<file path="src/rtl/seg_pkg.sv">
// ---------------------------------------------------------------------------
// seg_pkg -- shared constants for the seven-segment display writer.
//
// Contents:
//   SEG_ADDR_*  halfword register addresses on the MMIO output bus
//   SEG_BLANK   active-low "all off" pattern for anodes and segments
//   SEG_GLYPH   16-entry hex glyph table, active-high gfedcba
//               (entry 0 is the rightmost 7-bit field; lowercase b and d)
// ---------------------------------------------------------------------------
package seg_pkg;

  localparam logic [1:0] SEG_ADDR_LO    = 2'b00;
  localparam logic [1:0] SEG_ADDR_MASK  = 2'b01;
  localparam logic [1:0] SEG_ADDR_HI    = 2'b10;
  localparam logic [1:0] SEG_ADDR_BLINK = 2'b11;

  localparam logic [7:0] SEG_BLANK = 8'hFF;

  // Packed so that SEG_GLYPH[n] selects the glyph for nibble n.
  localparam logic [15:0][6:0] SEG_GLYPH = {
    7'h71,  // F
    7'h79,  // E
    7'h5E,  // d
    7'h39,  // C
    7'h7C,  // b
    7'h77,  // A
    7'h6F,  // 9
    7'h7F,  // 8
    7'h07,  // 7
    7'h7D,  // 6
    7'h6D,  // 5
    7'h66,  // 4
    7'h4F,  // 3
    7'h5B,  // 2
    7'h06,  // 1
    7'h3F   // 0
  };

endpackage

</file>
<file path="src/rtl/hex_to_seg7.sv">
// ---------------------------------------------------------------------------
// hex_to_seg7 -- combinational hex nibble to seven-segment glyph decoder.
//
// Ports:
//   nibble  in   4  hex digit 0..F
//   seg     out  7  segments, active-high, bit order g,f,e,d,c,b,a
// ---------------------------------------------------------------------------
module hex_to_seg7
  import seg_pkg::*;
(
  input  logic [3:0] nibble,
  output logic [6:0] seg
);

  assign seg = SEG_GLYPH[nibble];

endmodule

</file>
<file path="src/rtl/seg7_writer.sv">
// ---------------------------------------------------------------------------
// seg7_writer -- memory-mapped 8-digit seven-segment display writer.
//
// The CPU stores a 32-bit hex value, a digit-enable mask and a decimal-point
// mask through a 2-bit halfword address. The block scans one digit per
// SCAN_DIV clocks and drives active-low anodes and segments, registered on
// the falling edge of segclk.
//
// Optional feature (macro SEG_BLINK_EN): per-digit blink mask at address 11;
// a digit whose mask bit is set is blanked while the MSB of a free-running
// BLINK_BITS-wide counter is 1.
//
// Ports:
//   segclk     in   1   system clock, all state on the falling edge
//   switchrst  in   1   reset, asynchronous, active-high
//   segctl     in   1   chip select from the MMIO address decode
//   segwrite   in   1   store strobe
//   segaddr    in   2   00 value[15:0], 10 value[31:16],
//                       01 {dp_mask, en_mask}, 11 blink_mask[7:0]
//   segwdata   in   16  write data
//   seg_an     out  8   digit anodes, active-low, digit 0 rightmost
//   seg_out    out  8   segments, active-low, bit7 dp, bits6..0 g..a
// ---------------------------------------------------------------------------
module seg7_writer
  import seg_pkg::*;
#(
  parameter logic [15:0] SCAN_DIV   = 16'd50000,
  parameter int          BLINK_BITS = 24
) (
  input  logic        segclk,
  input  logic        switchrst,
  input  logic        segctl,
  input  logic        segwrite,
  input  logic [1:0]  segaddr,
  input  logic [15:0] segwdata,
  output logic [7:0]  seg_an,
  output logic [7:0]  seg_out
);

  logic [31:0] value;
  logic [7:0]  en_mask;
  logic [7:0]  dp_mask;
  logic [15:0] div_cnt;
  logic [2:0]  idx;

  logic        wr_en;
  logic        lit;
  logic [6:0]  glyph;
  logic [7:0]  an_next;
  logic [7:0]  out_next;

  assign wr_en = segctl && segwrite;

`ifdef SEG_BLINK_EN
  logic [7:0]            blink_mask;
  logic [BLINK_BITS-1:0] blink_cnt;

  always_ff @(negedge segclk or posedge switchrst) begin
    if (switchrst) begin
      blink_mask <= '0;
      blink_cnt  <= '0;
    end else begin
      blink_cnt <= blink_cnt + 1'b1;
      if (wr_en && segaddr == SEG_ADDR_BLINK) begin
        blink_mask <= segwdata[7:0];
      end
    end
  end
`else
  // Keeps the parameter list identical in both builds.
  logic [BLINK_BITS-1:0] unused_blink;
  assign unused_blink = '0;
`endif

  // Register file and scan divider.
  // NOTE: sequential state uses non-blocking assignments so every register
  // samples pre-edge values; a write and a scan tick on the same edge
  // therefore both take effect independently.
  always_ff @(negedge segclk or posedge switchrst) begin
    if (switchrst) begin
      value   <= '0;
      en_mask <= 8'hFF;
      dp_mask <= '0;
      div_cnt <= '0;
      idx     <= '0;
    end else begin
      if (wr_en) begin
        case (segaddr)
          SEG_ADDR_LO:   value[15:0]  <= segwdata;
          SEG_ADDR_HI:   value[31:16] <= segwdata;
          SEG_ADDR_MASK: begin
            en_mask <= segwdata[7:0];
            dp_mask <= segwdata[15:8];
          end
          default: ;  // blink mask lives in its own block
        endcase
      end

      if (div_cnt == SCAN_DIV - 16'd1) begin
        div_cnt <= '0;
        idx     <= idx + 3'd1;
      end else begin
        div_cnt <= div_cnt + 16'd1;
      end
    end
  end

  // Single decoder shared by all digits, fed by the nibble under the scan.
  hex_to_seg7 u_hex (
    .nibble (value[{idx, 2'b00} +: 4]),
    .seg    (glyph)
  );

  // NOTE: every signal written here gets a default first, so no path leaves
  // it unassigned and no latch is inferred.
  always_comb begin
    lit      = en_mask[idx];
`ifdef SEG_BLINK_EN
    if (blink_cnt[BLINK_BITS-1] && blink_mask[idx]) begin
      lit = 1'b0;
    end
`endif
    an_next  = SEG_BLANK;
    out_next = SEG_BLANK;
    if (lit) begin
      an_next[idx] = 1'b0;
      out_next     = ~{dp_mask[idx], glyph};
    end
  end

  // NOTE: outputs are reset too, so the display is dark the moment reset
  // asserts rather than one edge later.
  always_ff @(negedge segclk or posedge switchrst) begin
    if (switchrst) begin
      seg_an  <= SEG_BLANK;
      seg_out <= SEG_BLANK;
    end else begin
      seg_an  <= an_next;
      seg_out <= out_next;
    end
  end

endmodule

</file>
<file path="config.mk">
export PLATFORM = ihp-sg13g2
export DESIGN_NAME = seg7_writer
export DESIGN_NICKNAME = d
export VERILOG_FILES = /design/src/rtl/seg_pkg.sv /design/src/rtl/hex_to_seg7.sv /design/src/rtl/seg7_writer.sv
export SDC_FILE = /design/constraint.sdc
export NUM_CORES = 1
export LEC_CHECK = 0
export ABC_AREA = 0
export BUFFER_PORTS_ARGS = -buffer_cell sg13g2_buf_2
export CELL_PAD_IN_SITES_DETAIL_PLACEMENT = 1
export CELL_PAD_IN_SITES_GLOBAL_PLACEMENT = 1
export CORE_ASPECT_RATIO = 0.75
export CORE_MARGIN = 20
export CORE_UTILIZATION = 49
export DETAILED_ROUTE_END_ITERATION = 8
export GPL_ROUTABILITY_DRIVEN = 0
export HOLD_SLACK_MARGIN = 0.08
export PLACE_DENSITY_LB_ADDON = 0.1
export REMOVE_ABC_BUFFERS = 1
export SYNTH_ARGS = -nofsm -noshare
export SYNTH_HDL_FRONTEND = slang
export SYNTH_HIERARCHICAL = 1
export SYNTH_SLANG_ARGS = --single-unit
</file>
<file path="constraint.sdc">
create_clock -name segclk -period 3.15 [get_ports segclk]
set_input_delay 0.7875 -clock segclk [delete_from_list [all_inputs] [get_ports segclk]]
set_output_delay 0.7875 -clock segclk [all_outputs]
set_load 0.01 [all_outputs]
</file>
---- Word level (Yosys, flattened, before mapping) ----
Memories as Yosys holds them, arrays and structs flattened.
Index checks and enable logic that the tools add are counted.
storage, ports and cells
  memory bits (read-only) ................. 112
  memories ................................ 1
  logic and storage cells ................. 36
  register bits ........................... 83
memory list
  memory           depth  width  rd ports  clocked after Yosys merged registers in  wr ports  line               text
  (no name shown)  16     7      1         0                                        0         hex_to_seg7.sv:15  assign seg = SEG_GLYPH[nibble];
cells by class
  bitwise logic cells ..................... 2
  $add $sub $neg .......................... 2
  eq/ne operators ......................... 3
  reductions and logical operators ........ 6
  shifts and indexed selects .............. 1
  order comparisons ....................... 3
  muxes and demuxes ....................... 10
operators with widths
  cell                   number
  $shiftx 32x6->4        1
  $add 16x1->16 const B  1
  $eq 16x16->1 const B   1
  $mux 16                1
  $mux 8                 2
  $not 8->8              2
  $mux 7                 1
  $bmux 1 s3             2
  $reduce_and 2->1       3
  $lt 4x5->1 const B     1
  $lt 3x4->1 const B     1
  $add 3x1->3 const B    1
  $demux 1 s3            1
  $ge 3x1->1 const B     1
  $mux 1                 3
  $eq 2x1->1 const B     1
  $eq 2x2->1 const B     1
  $logic_and 1x1->1      2
  $logic_not 2->1        1

---- Longest topological paths before layout ----
Gate-level depths: netlist (run 1).
  depth after elaboration ................. 6
  mapped depth ............................ 9

---- Hierarchy ----
Netlist (run 1), hierarchy kept.
modules (own cells, without submodules)
  module       cells an instance  area an instance (µm²)  instances
  seg7_writer  271                6,589.9                 1
  hex_to_seg7  37                 375.6                   1

==> results of run 1 <==
-- Yosys cell counts --
master	count	area share [%]
sg13g2_dfrbpq_1	83	58
sg13g2_mux2_1	45	12
sg13g2_inv_1	27	2.1
sg13g2_nand2_1	21	2.2
sg13g2_nor3_1	14	1.8
sg13g2_xnor2_1	14	2.9
sg13g2_mux4_1	12	6.6
sg13g2_o21ai_1	12	1.6
sg13g2_nor2_1	11	1.1
sg13g2_nor2b_1	8	1.0
sg13g2_nor4_1	7	1.1
sg13g2_buf_1	6	0.63
sg13g2_nand4_1	6	0.94
sg13g2_a21oi_1	5	0.65
sg13g2_nand3_1	5	0.65
sg13g2_xor2_1	5	1.0
sg13g2_buf_8	4	1.4
sg13g2_nor3_2	4	0.94
sg13g2_buf_4	3	0.63
sg13g2_nand2b_1	3	0.39
sg13g2_or2_1	3	0.39
sg13g2_and3_1	2	0.36
sg13g2_buf_2	2	0.26
sg13g2_a221oi_1	1	0.21
sg13g2_and2_1	1	0.13
sg13g2_and4_1	1	0.21
sg13g2_nand3b_1	1	0.18
sg13g2_nor2b_2	1	0.18
sg13g2_nor4_2	1	0.31
-- path summary, 6_finish.rpt --
kind / from / to / cells past startpoint
hold reg to reg: en_mask[1] / seg_an[1] / 1
max in group asynchronous: switchrst / value[20] / 4
hold / removal: en_mask[1] / seg_an[1] / 1
setup / recovery: seg_out[3] / seg_out[3] / 2
setup reg to reg: idx[0] / seg_out[3] / 8
min in group asynchronous: switchrst / dp_mask[0] / 2
-- per-stage QoR --
stage	area, µm²	hold WS (ps)	TNS (ps)	instances
after detailed placement	7540	267	-843	365
after CTS	8440	266	0	477
after global placement	7540	271	0	365
final	8440	266	0	477
after floorplan	6770	247	-75290	293
after global routing	8440	289	0	477
-- worst register-to-register path, delay by kind of cell, from the launching register on --
family | cells | stage delay, ps
buf+inv | 2 | 500
flops | 1 | 270
mux | 2 | 520
simple gates | 4 | 470
-- kinds of logic after synthesis --
family,after synthesis,synth area share (%)
and+or+nand+nor,89,12.0
muxes,57,18.3
xor gates and xnor gates,19,3.96
DFF,83,58.4
AOI/OAI and AO/OA,18,2.42
buffers and inverters,42,4.98
-- power by group through the flow --
stage / Combinational, mW / Sequential, mW / Clock (mW)
finish: 0.294 / 1.69 / 0.936
global route: 0.328 / 1.69 / 1.03
CTS: 0.299 / 1.69 / 0.941
detailed placement: 0.296 / 1.70 / 0.114
global placement: 0.283 / 1.69 / 0.114
floorplan: 0.194 / 1.68 / 0.114
-- state kept, by name, indices dropped and copies added (netlist names) --
| signal | flops |
|---|---|
| en_mask | 8 |
| div_cnt | 16 |
| seg_an | 8 |
| seg_out | 8 |
| dp_mask | 8 |
| value | 32 |
| idx | 3 |
-- metal layers --
metal / up-vias / part of all wire (%) / routed length, µm
Metal1: 1474 / - / -
Metal2: 1211 / 54 / 6860
Metal3: 8 / 46 / 5750
Metal4: 0 / 0.18 / 23
Metal5: - / 0 / 0
-- layout make-up --
type                    instances  area (µm²)
clock inverters                96         523
flip-flops and latches         83        4070
inverters                      26         142
fillers                       816        5050
repair buffers                 72         769
multi-input cells             183        2550
clock buffers                  17         392
==> results.md, run 1 <==
Drt:
- The violation count after the first detailed-route iteration is 89.
- The final wirelength is 12600 µm.
- The final route contains 2693 vias.
- The first-pass iteration count of the detailed router is 4.
- The vias per cell is 5.65.
- Dividing the detail-routed wire length by the instance count gives 26.5 µm.
- The residual DRC count is 0.
- The detail route stage leaves a number of antenna-violating nets equal to 0.

Setup path:
- Setup slack on the worst reg-to-reg path comes out at 1280 ps.
- The class of the most critical setup path is register to output pin.
- The data required time of the worst path is 2360 ps.
- The worst setup path is captured at an output pin.
- The count of buffering cells on the critical path with inverters included is 2.
- The largest single stage delay on the critical path is 180 ps.
- The kind of launch point of the worst setup path is a register.
- The highest fanout seen on the critical path is 1.
- Walking the worst path, the cells encountered are inv_1 > buf_2.
- The largest individual stage delay along the critical path comes from the cell sg13g2_dfrbpq_1.
- Data arrives at the worst endpoint at 2200 ps.
- The kind of cell with the highest combined delay along the critical path is flip-flops.

Timing:
- The least setup slack across all paths after layout is 164 ps.
- The worst pin sits at a relative slew slack of 84.7%.
- At the pin with the least slew margin, the transition time is 384 ps.
- The setup violation total in the final timing report is 0.
- The number of max-fanout violations in the final report is 1.
- The final number of hold-violating endpoints is 0.
- Setup repair after global routing left no endpoint under its margin.
- On the final layout, the worst clock skew is 17.1 ps.
- The max-slew violation count is 0.

Logic synthesis:
- The post-synthesis sequential area ratio is 58.4%.
- Summing every instance area after synthesis gives 6970 µm².
- For this run, the number of Yosys warnings is 4.
- The number of library cell types mapped by synthesis is 29.
- The average size of a mapped cell is 22.6 µm².
- In this run, synthesis produced a sequential element count of 83.
- The synthesized instance count is 308.

Clock tree:
- The number of setup buffers added after CTS is 0.
- TritonCTS built the clock tree.
- The count of hold-fix buffers inserted at cts is 0.
- The clock passes through at most 2 buffers.
- CTS built an H-tree with a depth of 4.
- The clock-pin slew of the registers on the worst-case setup and hold paths is 30 ps.
- For the worst-skew pair, the clock arrives at the later sink with an insertion delay of 340 ps.
- The number of clock sinks is 83.
- The quantity of gates resized following cts is 0.
- The number of buffers created by CTS is 17.
- Clock tree synthesis selected as its root buffer the cell sg13g2_buf_4.

Floorplan:
- The overall die area is 25500 µm².
- The number of top-level pins is 38.
- The floorplan has 26 rows.
- Once the floorplan was initialized, standard cells occupied 51.6% of the core.
- The die is 178 µm wide.
- The chip height is 143 µm.
- The core region is 13500 µm².
- The well tap count is 0.

Placed design:
- Timing analysis after detailed placement gives a worst setup slack of -41.0 ps.
- During placement, the flow inserted port buffers numbering 37.
- The wire-length estimate of the detail-placed layout is 8830 µm.

Final layout:
- The number of diodes is 0.
- In the layout the commonest cells are 122 x sg13g2_inv_1, 83 x sg13g2_dfrbpq_1, 45 x sg13g2_mux2_1.
- The leading cell type in the layout, fill and taps excluded is sg13g2_inv_1.
- Once layout is complete, the utilization of the core stands at 62.6%.
- The fraction of layout instances using a drive strength above 1 is 16.4%.
- For this run, the post-layout net count is 488.
- Relative to the synthesized area, the layout overhead comes to 21.2%.

Power:
- Registers are responsible for 57.8% of the overall power.
- The analysis attributes to net switching a power of 642 µW.
- For this design the ratio of total power to cell area is 345 nW/µm².
- The clock network accounts for 32.1% of the total power.
- The total power of the final layout is 2.92 mW.
- The worst-case IR drop observed on VDD is 0.00317 V.
- The share of total power in combinational logic is 10.1%.
- In this run the static leakage power is 321 nW.
- The switching part of the total is 22.0%.
- The internal power contribution is 2.27 mW.

GRT:
- The layer flagged by global routing as most heavily used is Metal2.
- The Metal3 track demand over resource is 11.5%.
- The overall overflow remaining after global route is 0.
- The initial antenna violation count came to 0.
- Global routing used 7.05% of the available tracks.
- The wire length of the first global-routing pass is 20000 µm.
- The via count of the first global-routing pass is 2984.
- Entering global routing, the biggest net connects 17 pins.
- The global-route track usage on Metal2 is 17.5%.
- For this run, global-route usage on Metal4 was measured as 0%.

Run status:
- The checks that failed: max-fanout violations.
- The flow ran to the end, but the final reports show violations.

Run:
- Max-cap violations in this run came to 0.

Min path:
- The worst hold-check path type is register to register.
No activity file was read; power rests on OpenSTA's default activity.
==> run 2, diff against run 1 <==
--- a/config.mk
+++ b/config.mk
@@ -11,7 +11,7 @@
 export CELL_PAD_IN_SITES_GLOBAL_PLACEMENT = 1
 export CORE_ASPECT_RATIO = 0.75
 export CORE_MARGIN = 20
-export CORE_UTILIZATION = 49
+export CORE_UTILIZATION = 45
 export DETAILED_ROUTE_END_ITERATION = 8
 export GPL_ROUTABILITY_DRIVEN = 0
 export HOLD_SLACK_MARGIN = 0.08
==> constraint.sdc (replaced) <==
create_clock -name segclk -period 2.7 [get_ports segclk]
set_input_delay 0.675 -clock segclk [delete_from_list [all_inputs] [get_ports segclk]]
set_output_delay 0.675 -clock segclk [all_outputs]
set_load 0.01 [all_outputs]
==> run 2 against run 1 <==
Compared with the run above: the flow still finishes with violations (max-fanout violations); wire length increased by 5.5%; flip-flop and latch count unchanged; sequential share of layout area shrank 2.3 points; sequential power grew 16%; largest cell class unchanged; total power increased by 34%; final cell count increased by 2.3%; non-clock buffer count increased by 11; critical path depth unchanged.
==> results.md, run 2 (synthesized netlist as in run 1, its figures left out) <==
Setup path:
- The signal on the critical path passes through inv_1 > buf_2.
- The critical path runs through a total of 2 cells.
- At the worst endpoint, the arrival time is 1960 ps.
- The count of buffering cells on the critical path with inverters included is 2.
- The kind of cell adding the most delay to the critical path is flip-flops.
- The critical path is of the register to output pin type.
- The slowest stage of the critical path belongs to the cell sg13g2_dfrbpq_1.
- The worst setup path is launched from a register.
- The maximum single-stage delay on the critical path is 180 ps.
- STA classifies the critical path endpoint as an output pin.
- The depth of the worst register-to-register path is 8.
- The highest fanout seen on the critical path is 1.
- The data required time of the worst path is 2030 ps.

Final layout:
- The number of nets in the layout is 499.
- The multi-input gate area in the final layout is 2550 µm².
- In the layout the commonest cells are 122 x sg13g2_inv_1, 83 x sg13g2_dfrbpq_1, 48 x sg13g2_buf_2.
- The fraction of layout instances using a drive strength above 1 is 17.0%.
- After filler insertion, the fill cell instance count of the layout stands at 891.
- The register with the most flip-flops in the layout has 32 of them.
- The sequential cell area is 4070 µm².
- The register containing the most flip-flops in the final layout is value.
- The relative area change from synthesis to final layout is 27.4%.
- With fillers left out, the area of the finished cells amounts to 8870 µm².
- The largest registers in the layout are value: 32 flops, div_cnt: 16 flops.
- The repair_antennas step left the layout with diodes totalling 0.
- The library cell used most frequently in the layout, excluding fill and tap cells, is sg13g2_inv_1.

GRT:
- The initial antenna violation count came to 0.
- Entering global routing, the biggest net connects 17 pins.
- The via count of the first global-routing pass is 3139.
- The total routing resource utilization after global routing is 7.06%.
- Summed over all layers, the global routing overflow is 0.
- The wire length of the first global-routing pass is 21000 µm.

Clock tree:
- The number of setup buffers added after CTS is 0.
- The number of clock sinks is 83.
- After clock tree synthesis, the clock-pin slew on the worst setup and hold paths is 40 ps.
- The number of gates resized after CTS was 0.
- Counting along the longest clock path gives a buffer depth of 2.
- The H-tree was split into 4 levels.
- The CTS tree is built.
- The cell chosen for the clock root is sg13g2_buf_8.
- The clock insertion delay at the later pin of the skew report is 320 ps.
- The count of hold-fix buffers inserted at cts is 0.
- The number of buffers created by CTS is 17.

Floorplan:
- The number of top-level pins is 38.
- The design received a total of 0 well taps at floorplan.
- The starting density of the core is 47.7%.
- The core region is 14600 µm².
- The chip height is 148 µm.
- The site row count is 27.
- The die boundary width is 184 µm.
- The overall die area is 27100 µm².

Min path:
- The worst hold path cell count is 1.
- The worst hold-check path type is register to register.

Run:
- The number of max-cap violations is 0.

Drt:
- In this run, the number of DRC markers left after iteration 0 of detailed routing was 110.
- The number of nets with antenna violations after detailed routing is 0.
- The residual DRC count is 0.
- The final wirelength is 13300 µm.
- After detailed routing, the average wire length per cell comes to 27.3 µm.
- The overall via count from detail_route is 2764.
- The vias per cell is 5.66.
- The pre-antenna-repair detailed-routing pass consisted of 4 iterations.

Timing:
- The setup violation total in the final timing report is 0.
- Setup slack closes at 61.6 ps.
- The number of max-fanout violations in the final report was 1.
- Final hold analysis gives a worst-case slack of 269 ps.
- The normalized max-slew margin is 86.1%.
- The actual transition at the worst max-transition pin is 349 ps.
- The final number of hold-violating endpoints is 0.
- The max-slew violation count is 0.
- The clock arrives with 16.6 ps of skew.
- Setup repair after global routing left no endpoint under its margin.

Placed design:
- The post-placement setup slack is -159 ps.
- After detailed placement, the total cell area comes to 7610 µm².
- The number of port buffers is 37.
- The HPWL after detailed placement is 8980 µm.

Run status:
- The final reports fail on max-fanout violations.
- The flow ran to the end, but the final reports show violations.

Power:
- The power density relative to cell area is 442 nW/µm².
- Total power for the finished layout comes to 3.92 mW.
- VDD sags by at most 0.00395 V.
- The analysis attributes to cell leakage a power of 375 nW.
-- run 2: changes by cell type in the layout (fill, tap and decap cells not counted), sizes merged --
cell,before,now
buf,89,100
-- run 2: power breakdown --
part | switching [mW] | internal [mW]
Sequential | 0.0615 | 1.90
Combinational | 0.151 | 0.191
Clock | 0.614 | 0.999
-- run 2: final timing paths --
kind                               to  startpoint  slack [ps]
min in group asynchronous    value[1]   switchrst        2100
min reg2reg                 seg_an[5]  en_mask[5]         270
max reg2reg                seg_out[3]      idx[0]         840
min                         seg_an[5]  en_mask[5]         270
max                        seg_out[1]  seg_out[1]          60
max in group asynchronous  dp_mask[3]   switchrst         200
-- run 2: stage by stage --
stage	cells	util, %	TNS (ps)
6_report	488	60.8	0
5_1_grt	488	60.8	0
4_1_cts	488	60.8	0
3_5_place_dp	376	52.1	-6530
3_3_place_gp	375	52.1	-4910
2_1_floorplan	293	-	-89210
-- run 2: layout make-up --
cell class              count  area share (%)
inverters                  26            1.60
clock buffers              17            8.45
multi-input cells         183            28.8
clock inverters            96            5.89
flip-flops and latches     83            45.8
repair buffers             83            9.47
-- run 2: per-layer routing --
metal	vias to the layer above	track usage (%)	wire, µm
Metal2	1252	17.0	7020
Metal1	1498	-	-
Metal5	-	0	8
Metal3	12	11.8	6250
Metal4	2	0	58
==> run 3, diff against run 2 <==
--- a/config.mk
+++ b/config.mk
@@ -11,7 +11,7 @@
 export CELL_PAD_IN_SITES_GLOBAL_PLACEMENT = 1
 export CORE_ASPECT_RATIO = 0.75
 export CORE_MARGIN = 20
-export CORE_UTILIZATION = 45
+export CORE_UTILIZATION = 49
 export DETAILED_ROUTE_END_ITERATION = 8
 export GPL_ROUTABILITY_DRIVEN = 0
 export HOLD_SLACK_MARGIN = 0.08
==> constraint.sdc (replaced) <==
create_clock -name segclk -period 2.75 [get_ports segclk]
set_input_delay 0.6875 -clock segclk [delete_from_list [all_inputs] [get_ports segclk]]
set_output_delay 0.6875 -clock segclk [all_outputs]
set_load 0.01 [all_outputs]
==> run 3 against run 2 <==
Compared with the run above: the run still ends with max-fanout violations unresolved; first-iteration DRC count is 20% higher; combinational power is 2% lower; global-route usage hardly changed; sequential power hardly changed; register-to-register slack better by 140 ps; wire length is 6.6% lower; clock power is 33% lower; critical path type unchanged.
==> results.md, run 3 (synthesized netlist as in run 1, its figures left out) <==
Floorplan:
- The initial utilization of the core area, before any placement, comes to 51.6%.
- In this run the vertical extent of the chip is 143 µm.
- The die boundary width is 178 µm.
- During tapcell insertion the tool placed 0 well taps.
- The floorplan has 26 rows.
- In this run the count of I/O pins placed on the die edge is 38.
- The core footprint is 13500 µm².
- The floorplan step defined a die boundary enclosing 25500 µm².

Clock tree:
- Clock-pin slew was measured on the worst setup and hold paths at 30 ps.
- The CTS tree is built.
- The tree is rooted in a sg13g2_buf_4.
- The number of buffers on the longest clock path is 2.
- The number of buffers created by CTS is 17.
- For this design, the sink count on the clock tree is 83.
- The number of setup buffers added after CTS is 0.
- The level count of the clock H-tree is 4.
- At the later pin of the worst-skew pair, clock insertion delay measures 340 ps.

Drt:
- Wire segments on Metal3 add up to 5790 µm in the final route.
- The detail-routed net length per standard cell is 25.8 µm.
- Once detail routing completed, the nets flagged for antenna violations numbered 0.
- Summed over all nets, wire length on Metal4 after detailed routing comes to 8 µm.
- For this block, the via count after detailed routing is 2695.
- Wires add up to 12500 µm.
- The first detailed-routing pass ran for 4 iterations.
- Dividing the detail-routed via count by the number of cells gives 5.58.
- After detailed routing, the wire length on Metal2 is 6660 µm.
- The residual DRC count is 0.
- The violation count after the first detailed-route iteration is 132.

Setup path:
- The highest fanout seen on the critical path is 1.
- The kind of launch point of the worst setup path is a register.
- The data required time of the worst path is 2060 ps.
- Setup slack on the worst reg-to-reg path comes out at 980 ps.
- The category of the worst setup path capture point is an output pin.
- The critical path data arrival time is 2000 ps.
- The class of the most critical setup path is register to output pin.
- The startpoint identified for the worst register-to-register timing path is idx[0].
- The worst register-to-register path has a depth of 9.
- The reg-to-reg critical path endpoint is seg_out[6].

Run status:
- The checks that failed: max-fanout violations.
- The flow ran to the end, but the final reports show violations.

Min path:
- The worst hold endpoint is seg_an[1].
- The worst hold-check path type is register to register.
- In this run the most critical hold path is launched from en_mask[1].
- Counting instances, the worst hold path has a depth of 1.

Timing:
- The number of max-fanout violations in the final report is 1.
- Setup violations remaining at the end of the flow were counted as 0.
- The normalized max-slew margin is 85.3%.
- The worst-case clock skew is 15.2 ps.
- The actual transition at the worst max-transition pin is 369 ps.
- Across all hold checks on the routed design, the worst slack comes to 275 ps.
- Setup repair after global routing left no endpoint under its margin.
- The max-slew violation count came to 0.
- The final number of hold-violating endpoints is 0.

Final layout:
- The filler-free cell count of the finished design is 483.
- The sequential cell area is 4070 µm².
- The number of nets in the layout is 494.
- The number of flip-flops under the largest register name is 32.
- The repair_antennas step left the layout with diodes totalling 0.
- The largest registers in the layout are value: 32 flops, div_cnt: 16 flops.
- The layout filler cell count is 823.
- Leaving out fill and tap cells, the most frequent cell in the layout is sg13g2_inv_1.
- The register containing the most flip-flops in the final layout is value.
- The area growth from synthesis to layout is 22.5%.
- The multi-input gate area in the final layout is 2550 µm².
- Cells with a size suffix above 1 make up 17.6% of the layout.
- In the layout the commonest cells are 121 x sg13g2_inv_1, 82 x sg13g2_dfrbpq_1, 45 x sg13g2_mux2_1.

GRT:
- The initial antenna violation count was 0.
- The overall overflow remaining after global route is 0.
- The via count of the first global-routing pass was 3048.
- The maximum number of pins on one net before global-route repair is 17.
- The first global-routing pass estimated 19900 µm of wire.
- The total routing resource utilization after global routing is 7.05%.

Placed design:
- The number of port buffers is 37.
- Once detailed placement completed, the half-perimeter wirelength came to 8660 µm.
- Once placement completed, the tool counted placed cells totaling 371.

Power:
- The power density relative to cell area is 392 nW/µm².
- The analysis attributes to cell leakage a power of 315 nW.
- The worst supply voltage drop on vdd is 0.00435 V.

Run:
- The number of max-cap violations is 0.
## run 3: cell count changes in the layout (fill, tap and decap cells not counted), moves of 5 or more
cell	previous run	this run
sg13g2_buf_8	8	25
sg13g2_buf_16	16	0
sg13g2_buf_2	48	42
sg13g2_buf_1	23	18
sg13g2_buf_4	5	10
## run 3: where the power goes
part / switching [mW] / internal, mW
logic: 0.145 / 0.191
registers: 0.0631 / 1.87
clock network: 0.527 / 0.549
## run 3: worst max-delay path by stage
stage / startpoint / endpoint / cells past startpoint
floorplan: switchrst / div_cnt[0] / 1
global placement: segctl / value[17] / 5
detailed placement: segctl / value[22] / 5
CTS: seg_out[5] / seg_out[5] / 2
global route: seg_an[5] / seg_an[5] / 2
finish: seg_out[5] / seg_out[5] / 2
## run 3: per-stage QoR
| stage | cell area [µm²] | setup slack [ps] | TNS (ps) | utilization [%] | power, mW |
|---|---|---|---|---|---|
| global route | 8530 | 4.47 | 0 | 63.2 | 3.50 |
| detailed placement | 7620 | -95.6 | -2790 | 56.5 | 2.41 |
| CTS | 8530 | 39.2 | 0 | 63.2 | 3.36 |
| finish | 8530 | 65.5 | 0 | 63.2 | 3.34 |
| floorplan | 6770 | -958 | -87590 | - | 2.27 |
| global placement | 7620 | -56.7 | -1750 | 56.5 | 2.40 |
## run 3: layout make-up
class / count / area share, %
Clock inverter: 96 / 6.12
Multi-Input combinational cell: 183 / 29.9
Timing Repair Buffer: 78 / 10.0
Clock buffer: 17 / 4.59
Sequential cell: 83 / 47.7
Inverter: 26 / 1.68
## run 3: what timing repair did
action | CTS | global route
setup endpoints to repair | 0 | 1
resized for setup | 0 | 2
hold buffers | 0 | 0
## run 3: worst max-delay path, stage by stage (launching register included)
cell and delay, ps:
sg13g2_dfrbpq_2 190, sg13g2_inv_2 20, sg13g2_buf_2 80
## run 3: layer usage
metal | vias up | global-route usage [%] | part of all wire, %
Metal3 | 2 | 12.0 | 46
Metal1 | 1479 | - | -
Metal5 | - | 0 | 0
Metal4 | 0 | 0 | 0.064
Metal2 | 1214 | 16.8 | 53
